`src/rtl/pipe_ctrl.sv`:
```
// pipe_ctrl: pipeline control for the 5-stage core.
// Merges per-stage stall requests into the stall enable vector and sequences
// multi-cycle flushes. It also counts stalled cycles for performance monitoring.
// Optional stall watchdog: define STALL_WDT_EN to build it. When the macro is
// undefined, wdt_o is tied low and WDT_LIMIT/WDT_VECTOR have no effect.
// state_o exposes the FSM state (00 RUN, 01 STALL, 10 FLUSH) for observation.
module pipe_ctrl #(
  parameter int          FLUSH_LEN  = 2,
  parameter int          WDT_LIMIT  = 255,
  parameter logic [31:0] WDT_VECTOR = 32'h0000_0180
) (
  input  logic        clk,
  input  logic        rst,
  input  logic        stallreq_if_i,
  input  logic        stallreq_id_i,
  input  logic        stallreq_ex_i,
  input  logic        stallreq_mem_i,
  input  logic        flush_req_i,
  input  logic [31:0] new_pc_i,
  output logic [5:0]  stall_o,
  output logic        flush_o,
  output logic [31:0] new_pc_o,
  output logic [1:0]  state_o,
  output logic [31:0] stall_cycles_o,
  output logic        wdt_o
);

  typedef enum logic [1:0] {
    RUN   = 2'b00,
    STALL = 2'b01,
    FLUSH = 2'b10
  } state_t;

  state_t     state;
  logic [3:0] flush_cnt;
  logic       any_req;
  logic       stalled;
  logic       wdt_trip;

  assign any_req = stallreq_if_i | stallreq_id_i | stallreq_ex_i | stallreq_mem_i;
  assign stalled = (stall_o != 6'b000000);
  assign flush_o = (state == FLUSH);
  assign state_o = state;

  // Stall vector: the latest-stage request wins, since it freezes everything upstream.
  always_comb begin
    stall_o = 6'b000000;
    if (state != FLUSH) begin
      if (stallreq_mem_i)     stall_o = 6'b011111;
      else if (stallreq_ex_i) stall_o = 6'b001111;
      else if (stallreq_id_i) stall_o = 6'b000111;
      else if (stallreq_if_i) stall_o = 6'b000011;
      else                    stall_o = 6'b000000;
    end
  end

`ifdef STALL_WDT_EN
  logic [7:0] wdt_cnt;

  // The watchdog trips on the edge that closes the WDT_LIMIT-th consecutive stalled cycle.
  assign wdt_trip = stalled && (wdt_cnt == 8'(WDT_LIMIT - 1));

  // Consecutive-stall counter: saturating, cleared by any non-stalled cycle,
  // by a trip, or by a flush request.
  always_ff @(posedge clk) begin
    if (rst) begin
      wdt_cnt <= 8'd0;
      wdt_o   <= 1'b0;
    end else begin
      wdt_o <= wdt_trip;
      if (wdt_trip || flush_req_i || !stalled) begin
        wdt_cnt <= 8'd0;
      end else if (wdt_cnt != 8'hFF) begin
        wdt_cnt <= wdt_cnt + 8'd1;
      end
    end
  end
`else
  logic unused_wdt;

  assign wdt_trip   = 1'b0;
  assign wdt_o      = 1'b0;
  assign unused_wdt = ^{WDT_VECTOR, WDT_LIMIT[7:0]};
`endif

  // Control FSM. An external flush request outranks the watchdog, and both outrank stalls.
  always_ff @(posedge clk) begin
    if (rst) begin
      state     <= RUN;
      flush_cnt <= 4'd0;
      new_pc_o  <= 32'd0;
    end else if (flush_req_i) begin
      state     <= FLUSH;
      flush_cnt <= 4'(FLUSH_LEN - 1);
      new_pc_o  <= new_pc_i;
    end else if (wdt_trip) begin
      state     <= FLUSH;
      flush_cnt <= 4'(FLUSH_LEN - 1);
      new_pc_o  <= WDT_VECTOR;
    end else begin
      unique case (state)
        RUN: begin
          if (any_req) state <= STALL;
        end
        STALL: begin
          if (!any_req) state <= RUN;
        end
        FLUSH: begin
          if (flush_cnt == 4'd0) begin
            state <= any_req ? STALL : RUN;
          end else begin
            flush_cnt <= flush_cnt - 4'd1;
          end
        end
        default: state <= RUN;
      endcase
    end
  end

  // Performance counter of cycles with a non-zero stall vector; wraps naturally.
  always_ff @(posedge clk) begin
    if (rst) begin
      stall_cycles_o <= 32'd0;
    end else if (stalled) begin
      stall_cycles_o <= stall_cycles_o + 32'd1;
    end
  end

endmodule

```
`config.mk`:
```
export PLATFORM = asap7
export DESIGN_NAME = pipe_ctrl
export DESIGN_NICKNAME = d
export VERILOG_FILES = /design/src/rtl/pipe_ctrl.sv
export SDC_FILE = /design/constraint.sdc
export NUM_CORES = 1
export LEC_CHECK = 0
export ABC_CLOCK_PERIOD_IN_PS = 467
export BUFFER_PORTS_ARGS = -buffer_cell BUFx4_ASAP7_75t_R
export CAP_MARGIN = 20
export CORE_ASPECT_RATIO = 1.5
export CORE_UTILIZATION = 57
export CORNER = TC
export CTS_CLUSTER_DIAMETER = 20
export CTS_CLUSTER_SIZE = 14
export DETAILED_ROUTE_END_ITERATION = 7
export GPL_ROUTABILITY_DRIVEN = 1
export PLACE_DENSITY_LB_ADDON = 0.08
export SETUP_SLACK_MARGIN = 40.0
export SYNTH_ARGS = -nofsm -noshare
export SYNTH_HDL_FRONTEND = slang
export SYNTH_SLANG_ARGS = --single-unit
```
`constraint.sdc`:
```
# times in ps, capacitances in fF
create_clock -name clk -period 467 [get_ports clk]
set_input_delay 93.4 -clock clk [delete_from_list [all_inputs] [get_ports clk]]
set_output_delay 93.4 -clock clk [all_outputs]
set_load 5 [all_outputs]
```
==> results of run 1 <==
==> per-layer routing <==
metal  vias up  GRT usage (%)  routed length, µm
M3         205           20.8                514
M6           0              0                  0
M5           0           4.88                 60
M2        1935           19.9                336
M4          71           3.65                 98
M7           -              0                  0
M1        1494              -                  -
==> power by group <==
part           switching, mW  leakage [nW]  internal [mW]
Sequential           0.00548          15.6          0.184
Combinational         0.0331          42.4         0.0331
Clock                 0.0650          3.05         0.0886
==> cell families after synthesis <==
| family | Yosys count | synth area share, % |
|---|---|---|
| other | 1 | 0.0893 |
| AND/OR/NAND/NOR | 145 | 27.7 |
| AO/OA/AOI/OAI | 59 | 14.2 |
| XOR/XNOR | 17 | 5.57 |
| flip-flops | 70 | 41.7 |
| buffers and inverters | 101 | 10.8 |
==> state kept, by name, summed over array words and instances, names as in the netlist <==
| register | count |
|---|---|
| new_pc_o | 32 |
| stall_cycles_o | 32 |
| flush_cnt | 4 |
| state_o | 2 |
==> metrics by stage <==
| step | utilization [%] | std cells | hold WS [ps] |
|---|---|---|---|
| after floorplan | - | 394 | 67.8 |
| after global placement | 73.5 | 565 | 65.2 |
| after detailed placement | 73.5 | 565 | 67.4 |
| after CTS | 76.2 | 581 | 49.3 |
| after global routing | 76.2 | 581 | 46.0 |
| final | 76.2 | 581 | 50.4 |
==> worst paths after layout <==
check                           cells after the start                             from                               to
worst max-delay path                                4          state_o[0]$_SDFFE_PP0P_                       stall_o[0]
worst min register to register                      3  stall_cycles_o[31]$_SDFFE_PP0P_  stall_cycles_o[31]$_SDFFE_PP0P_
worst min-delay path                                2                              rst          state_o[1]$_SDFFE_PP0P_
worst max register to register                      5  stall_cycles_o[10]$_SDFFE_PP0P_  stall_cycles_o[29]$_SDFFE_PP0P_
==> cell usage after synthesis (3+ instances only) <==
master and number:
NOR2x1 5, XNOR2x2 16, OR3x1 27, AND2x2 17, OR4x1 19, NAND2x1 39, AO21x1 4, AND3x1 18
OR5x1 6, BUFx2 20, OA21x2 3, DFFHQNx1 70, BUFx3 4, OAI21x1 11, OA211x2 34, AOI21x1 4
INVx1 76, OR2x2 4, NOR3x1 4
==> area by class of cell <==
| type | instances | area (µm²) |
|---|---|---|
| repair buffers | 114 | 11.6 |
| clock buffers | 14 | 2.08 |
| clock inverters | 2 | 0.175 |
| well taps | 82 | 2.39 |
| fillers | 459 | 19.8 |
| multi-input cells | 221 | 23.2 |
| flip-flops and latches | 70 | 20.4 |
| tie cells | 2 | 0.0875 |
| inverters | 76 | 3.34 |
==> impl_metrics.tcl, run 1 <==
set metrics [dict create \
    status "completed" \
    numCtsBuffers 9 \
    async_flop_share_pct 0 \
    crit_fanout 11 \
    grt_overflow 0 \
    synth_cells 393 \
    worstMarginPinSlew_ps 145 \
    hp-class "input port to flop" \
    syn_area_um2 49.0 \
    n_antenna_cell 0 \
    layout_common_cells "BUFx4, INVx1, DFFHQNx1" \
    area_growth_pct 29.3 \
    dpl_worst_slack_ps 124 \
    p_leak_nw 61.1 \
    track_usage_pct 10.1 \
    drc_errors 0 \
    grt_pass1_wl_mm 1.65 \
    ys_types 29 \
    setup_tns_ps 0 \
    reg2reg_slack_ps 149 \
    hold_viol_final 0 \
    crit_chain "INVx1 -> OAI21x1 -> INVx1 -> BUFx4" \
    start_util_pct 58.9 \
    die_x_um 9.57 \
    vias 3705 \
    avgSynthCellArea_um2 0.125 \
    firstDrtPassIters 3 \
    yosys_most_used_dff "DFFHQNx1" \
    cts_buffer_depth 2 \
    required_ps 374 \
    clock_skew_ps 4.13 \
    cts_sinks 70 \
    yosys_warnings 1 \
    path_buf_inv 3 \
    final_common_cell "BUFx4" \
    worstSetupPathType "flop to output port" \
    post-cts-setup-buffers 0 \
    ios 113 \
    grt_start_max_net_pins 36 \
    routed_wl_mm 1.01 \
    post_cts_resized 0 \
    post-route-cell-area_um2 63.3 \
    period_needed_ps 353 \
    crit_slowest_cell "DFFHQNx1" \
    critical_path.top_delay_family "buffers and inverters" \
    grt_pass1_vias 3693 \
    drtIter0Drc 54 \
    port_buffers 110 \
    cts_hold_buf 0 \
    core_region_area_um2 83.1 \
    yosys-top-cells-area "DFFHQNx1, OA211x2, NAND2x1" \
    clk_pin_slew_ps 23 \
    max_freq_mhz 2830 \
    crit_arrival_ps 260 \
    drtAntennaViolNets 0 \
    worstSetupEndpointType "output port" \
    setup_ws_ps 114 \
    dpl-instance-area_um2 61.0 \
    fin_crit_sh_pct 75.6 \
    die_area_um2 128 \
    final_nets 533 \
    synth-seq-cells 70 \
    power_mw 0.409 \
    synth_top_area_share_pct 41.7 \
    post-dp-hpwl_um 785 \
    wl_per_cell_um 1.74 \
    rows 41 \
    cts_tree "done" \
    slew_viol_final 0 \
    startpoint_type "flop" \
    drive_above_1_share_pct 42.3 \
    synth_top_area_cell "DFFHQNx1" \
    setup_viol 0 \
    rsz0062_at_grt "no" \
    p_per_area_mw_per_mm2 6470 \
    slew_headroom_pct 54.7 \
    insertion_delay_ps 63 \
    cpPeakStageDelay_ps 70 \
    maxCapViolCount 0 \
    die_height_um 13.4 \
    cp_common_cell "INVx1" \
    max-vdd-ir-drop_v 0.00217 \
    cts-root-buf "BUFx4" \
    ys_seq_area_share_pct 41.7 \
    gp_congestion 0.542 \
    h-tree-depth 3 \
    viasPerCell 6.38 \
]
No activity file was read; power rests on OpenSTA's default activity.
==> run 2, diff against run 1 <==
ABC_CLOCK_PERIOD_IN_PS = 300   (was 467)
CORE_UTILIZATION = 48   (was 57)
clock period = 300 ps   (was 467 ps; I/O delays follow)
==> impl_metrics.tcl, run 2 (synthesis results as in run 1) <==
set metrics [dict create \
    status "completed" \
    cts-root-buf "BUFx4" \
    viasPerCell 6.31 \
    gp_congestion 0.537 \
    worstMarginPinSlew_ps 74.2 \
    startpoint_type "flop" \
    place_inst 594 \
    start_util_pct 49.1 \
    grt_pass1_vias 3834 \
    insertion_delay_ps 62 \
    numCtsBuffers 9 \
    ios 113 \
    crit_path_start "stall_cycles_o[1]$_SDFFE_PP0P_" \
    die_x_um 10.2 \
    multi_input_area_um2 23.6 \
    maxCapViolCount 0 \
    die_area_um2 147 \
    reg_top3 "new_pc_o x32, stall_cycles_o x32, flush_cnt x4" \
    layout_common_cells "BUFx4, INVx1, DFFHQNx1" \
    cts_tree "done" \
    vias 4026 \
    drtAntennaViolNets 0 \
    period_needed_ps 273 \
    final_common_cell "BUFx4" \
    core_region_area_um2 99.7 \
    required_ps 349 \
    rows 45 \
    firstDrtPassIters 2 \
    wl_per_cell_um 1.74 \
    h-tree-depth 3 \
    setup_viol 0 \
    rr_worst_depth 5 \
    fin_cells 638 \
    clk_pin_slew_ps 23 \
    rsz0062_at_grt "yes" \
    worstSetupPathType "flop to flop" \
    area_growth_pct 39.3 \
    worstSetupEndpointType "flop" \
    clock_skew_ps 4.12 \
    reg2reg_to "stall_cycles_o[13]$_SDFFE_PP0P_" \
    track_usage_pct 9.36 \
    setup_tns_ps 0 \
    grt_start_max_net_pins 38 \
    cts_buffer_depth 2 \
    crit_arrival_ps 322 \
    reg2reg_slack_ps 27 \
    die_height_um 14.4 \
    seqCellArea_um2 20.4 \
    r2r-start "stall_cycles_o[1]$_SDFFE_PP0P_" \
    cts_hold_buf 0 \
    grt_pass1_wl_mm 1.73 \
    drive_above_1_share_pct 50.2 \
    max-vdd-ir-drop_v 0.00234 \
    drtIter0Drc 75 \
    cts_sinks 70 \
    max_freq_mhz 3660 \
    fin_crit_sh_pct 91.0 \
    hold_viol_final 0 \
    grt_overflow 0 \
    post-dp-hpwl_um 822 \
    hp-class "input port to flop" \
    p_leak_nw 71.8 \
    port_buffers 110 \
    drc_errors 0 \
    p_per_area_mw_per_mm2 8710 \
    slew_viol_final 0 \
    endpoint "stall_cycles_o[13]$_SDFFE_PP0P_" \
    final_nets 582 \
    crit_fanout 8 \
    routed_wl_mm 1.11 \
    slew_headroom_pct 76.8 \
    n_antenna_cell 0 \
    fill_cells 539 \
]
-- run 2: final cells by class --
| cell class | instances | share of cell area (%) |
|---|---|---|
| Timing Repair Buffer | 161 | 23.9 |
| Sequential cell | 70 | 29.9 |
| Clock buffer | 14 | 2.27 |
| Clock inverter | 2 | 0.214 |
| Inverter | 76 | 5.07 |
| Tie cell | 2 | 0.128 |
| Multi-Input combinational cell | 223 | 34.6 |
| Tap cell | 90 | 3.85 |
-- run 2: power breakdown --
part           internal (mW)  switching, mW  total [mW]  leakage [nW]
Combinational         0.0570         0.0542       0.111          54.2
Clock                 0.0917         0.0969       0.189          2.01
Sequential             0.286        0.00775       0.294          15.7
-- run 2: what timing repair did --
| item | in CTS | in global routing |
|---|---|---|
| pin swaps | 21 | 21 |
| gates cloned | 2 | 0 |
| gates resized for setup | 25 | 10 |
| setup buffers | 21 | 5 |
| endpoints found under the setup margin | 31 | 33 |
-- run 2: routing by layer --
metal | track usage (%) | routed length [µm] | share of wire [%]
M2 | 17.9 | 367 | 33
M3 | 19.6 | 566 | 51
M4 | 3.55 | 108 | 9.7
M5 | 4.37 | 66 | 6.0
M6 | 0 | 0 | 0
M7 | 0 | 0 | 0
-- run 2: worst max-delay path, cell delays in order (launching register included) --
cell	delay (ps)
DFFHQNx1	55
OR3x1	38
OR5x2	65
OR3x2	48
XNOR2x2	32
AND2x2	19
-- run 2: how the worst min path moves through the flow --
| stage | startpoint | to | slack [ps] | cells past startpoint |
|---|---|---|---|---|
| 2_1_floorplan | flush_cnt[3]$_SDFFE_PP0P_ | flush_cnt[3]$_SDFFE_PP0P_ | 68 | 2 |
| 3_3_place_gp | stall_cycles_o[31]$_SDFFE_PP0P_ | stall_cycles_o[31]$_SDFFE_PP0P_ | 66 | 3 |
| 3_5_place_dp | stall_cycles_o[31]$_SDFFE_PP0P_ | stall_cycles_o[31]$_SDFFE_PP0P_ | 67 | 3 |
| 4_1_cts | rst | state_o[1]$_SDFFE_PP0P_ | 17 | 2 |
| 5_1_grt | rst | state_o[1]$_SDFFE_PP0P_ | 15 | 2 |
| 6_report | rst | state_o[1]$_SDFFE_PP0P_ | 18 | 2 |
-- run 2: metrics by stage --
stage                     hold slack, ps  worst slack, ps  utilization, %  total power [mW]  area, µm²
after detailed placement            67.3             14.7            63.4             0.412       63.2
after floorplan                     67.8             19.1               -             0.372       49.2
after global routing                14.6             20.8            68.4             0.611       68.2
final                               17.7             27.0            68.4             0.594       68.2
after CTS                           16.8             29.0            67.7             0.598       67.5
after global placement              65.5             15.3            63.4             0.411       63.2
==> run 3, diff against run 2 <==
CORE_UTILIZATION = 45   (was 48)
SETUP_SLACK_MARGIN = default   (was 40.0)
==> impl_metrics.tcl, run 3 (synthesis results as in run 1) <==
set metrics [dict create \
    status "completed" \
    vias 3774 \
    max_freq_mhz 3430 \
    cts_tree "done" \
    h-tree-depth 3 \
    final_nets 561 \
    insertion_delay_ps 64 \
    cts_sinks 70 \
    worstMarginPinSlew_ps 87.6 \
    wl_m4_um 87 \
    rows 47 \
    clk_pin_slew_ps 25 \
    area_growth_pct 35.8 \
    wl_per_cell_um 1.68 \
    worstSetupPathType "flop to flop" \
    crit_arrival_ps 343 \
    rsz0062_at_grt "no" \
    ios 113 \
    grt_pass1_wl_mm 1.68 \
    drtAntennaViolNets 0 \
    numCtsBuffers 9 \
    die_height_um 14.8 \
    n_antenna_cell 0 \
    hp-class "input port to flop" \
    layout_common_cells "BUFx4, INVx1, DFFHQNx1" \
    p_per_area_mw_per_mm2 10000 \
    reg2reg_slack_ps 9 \
    period_needed_ps 291 \
    wl_m2_um 376 \
    drive_above_1_share_pct 45.9 \
    power_mw 0.665 \
    grt_pass1_vias 3659 \
    p_leak_nw 67.2 \
    slew_viol_final 0 \
    crit_fanout 8 \
    cts-root-buf "BUFx4" \
    fin_crit_sh_pct 97.1 \
    die_x_um 10.5 \
    grt_overflow 0 \
    setup_tns_ps 0 \
    place_inst 602 \
    fill_cells 641 \
    max-vdd-ir-drop_v 0.00364 \
    worstSetupEndpointType "flop" \
    clock_skew_ps 4.11 \
    slew_headroom_pct 72.6 \
    final_common_cell "BUFx4" \
    port_buffers 110 \
    drtIter0Drc 90 \
    hold_viol_final 0 \
    startpoint_type "flop" \
    firstDrtPassIters 3 \
    grt_start_max_net_pins 39 \
    gp_congestion 0.535 \
    fin_cells 621 \
    track_usage_pct 8.50 \
    maxCapViolCount 0 \
    required_ps 352 \
    core_region_area_um2 108 \
    post-dp-hpwl_um 814 \
    drc_errors 0 \
    cts_buffer_depth 2 \
    reg_top3 "new_pc_o x32, stall_cycles_o x32, flush_cnt x4" \
    viasPerCell 6.08 \
    start_util_pct 45.5 \
    dr_wl_m3_um 511 \
    routed_wl_mm 1.05 \
    die_area_um2 155 \
    setup_viol 0 \
]
## run 3: cell count changes in the layout (fill, tap and decap cells not counted), sizes merged
cell | before | now
OR3 | 28 | 27
OR4 | 22 | 21
BUF | 175 | 155
INV | 78 | 79
## run 3: timing repair
action,4_1_cts,5_1_grt
hold buffers,0,0
pin swaps,1,0
setup endpoints to repair,5,3
setup buffers,2,1
gates resized for setup,3,2
gates cloned,0,0
## run 3: through the flow
step	worst slack (ps)	hold slack, ps	utilization, %	instance area (µm²)
2_1_floorplan	15.8	67.8	-	49.0
3_3_place_gp	8.45	65.5	59.2	63.6
3_5_place_dp	6.18	67.0	59.2	63.6
4_1_cts	4.92	16.1	61.7	66.4
5_1_grt	0.513	13.9	61.8	66.5
6_report	8.68	16.4	61.8	66.5
## run 3: cell type report
cell class | instances | area [µm²] | share of cell area, %
timing repair buffer | 142 | 14.1 | 21.2
tap | 94 | 2.74 | 4.12
clock inverter | 3 | 0.306 | 0.460
clock buffer | 13 | 2.20 | 3.31
inverter | 76 | 3.37 | 5.06
tie | 2 | 0.0875 | 0.131
multi-input combinational | 221 | 23.3 | 35.0
sequential | 70 | 20.4 | 30.7
## run 3: final timing paths
check	depth (start not counted)	from	endpoint
max	5	stall_cycles_o[1]$_SDFFE_PP0P_	stall_cycles_o[13]$_SDFFE_PP0P_
min	2	rst	state_o[1]$_SDFFE_PP0P_
max reg2reg	5	stall_cycles_o[1]$_SDFFE_PP0P_	stall_cycles_o[13]$_SDFFE_PP0P_
min reg2reg	3	stall_cycles_o[31]$_SDFFE_PP0P_	stall_cycles_o[31]$_SDFFE_PP0P_
## run 3: where the power goes
part	total, mW	switching [mW]	internal [mW]
sequential	0.294	0.00799	0.286
clock	0.263	0.109	0.154
combinational	0.108	0.0530	0.0547
total	0.665	0.170	0.495
## run 3: layer usage
metal,up-vias,share of wire [%],GRT usage (%)
M1,1550,-,-
M2,1958,36,17.2
M3,193,49,17.2
M4,73,8.3,2.53
M5,0,6.7,4.61
M6,0,0,0
M7,-,0,0
## run 3: critical path: stages (launching register included)
cell      delay, ps
DFFHQNx1         56
OR3x1            39
OR5x1            73
OR3x1            54
XNOR2x2          36
AND2x2           19
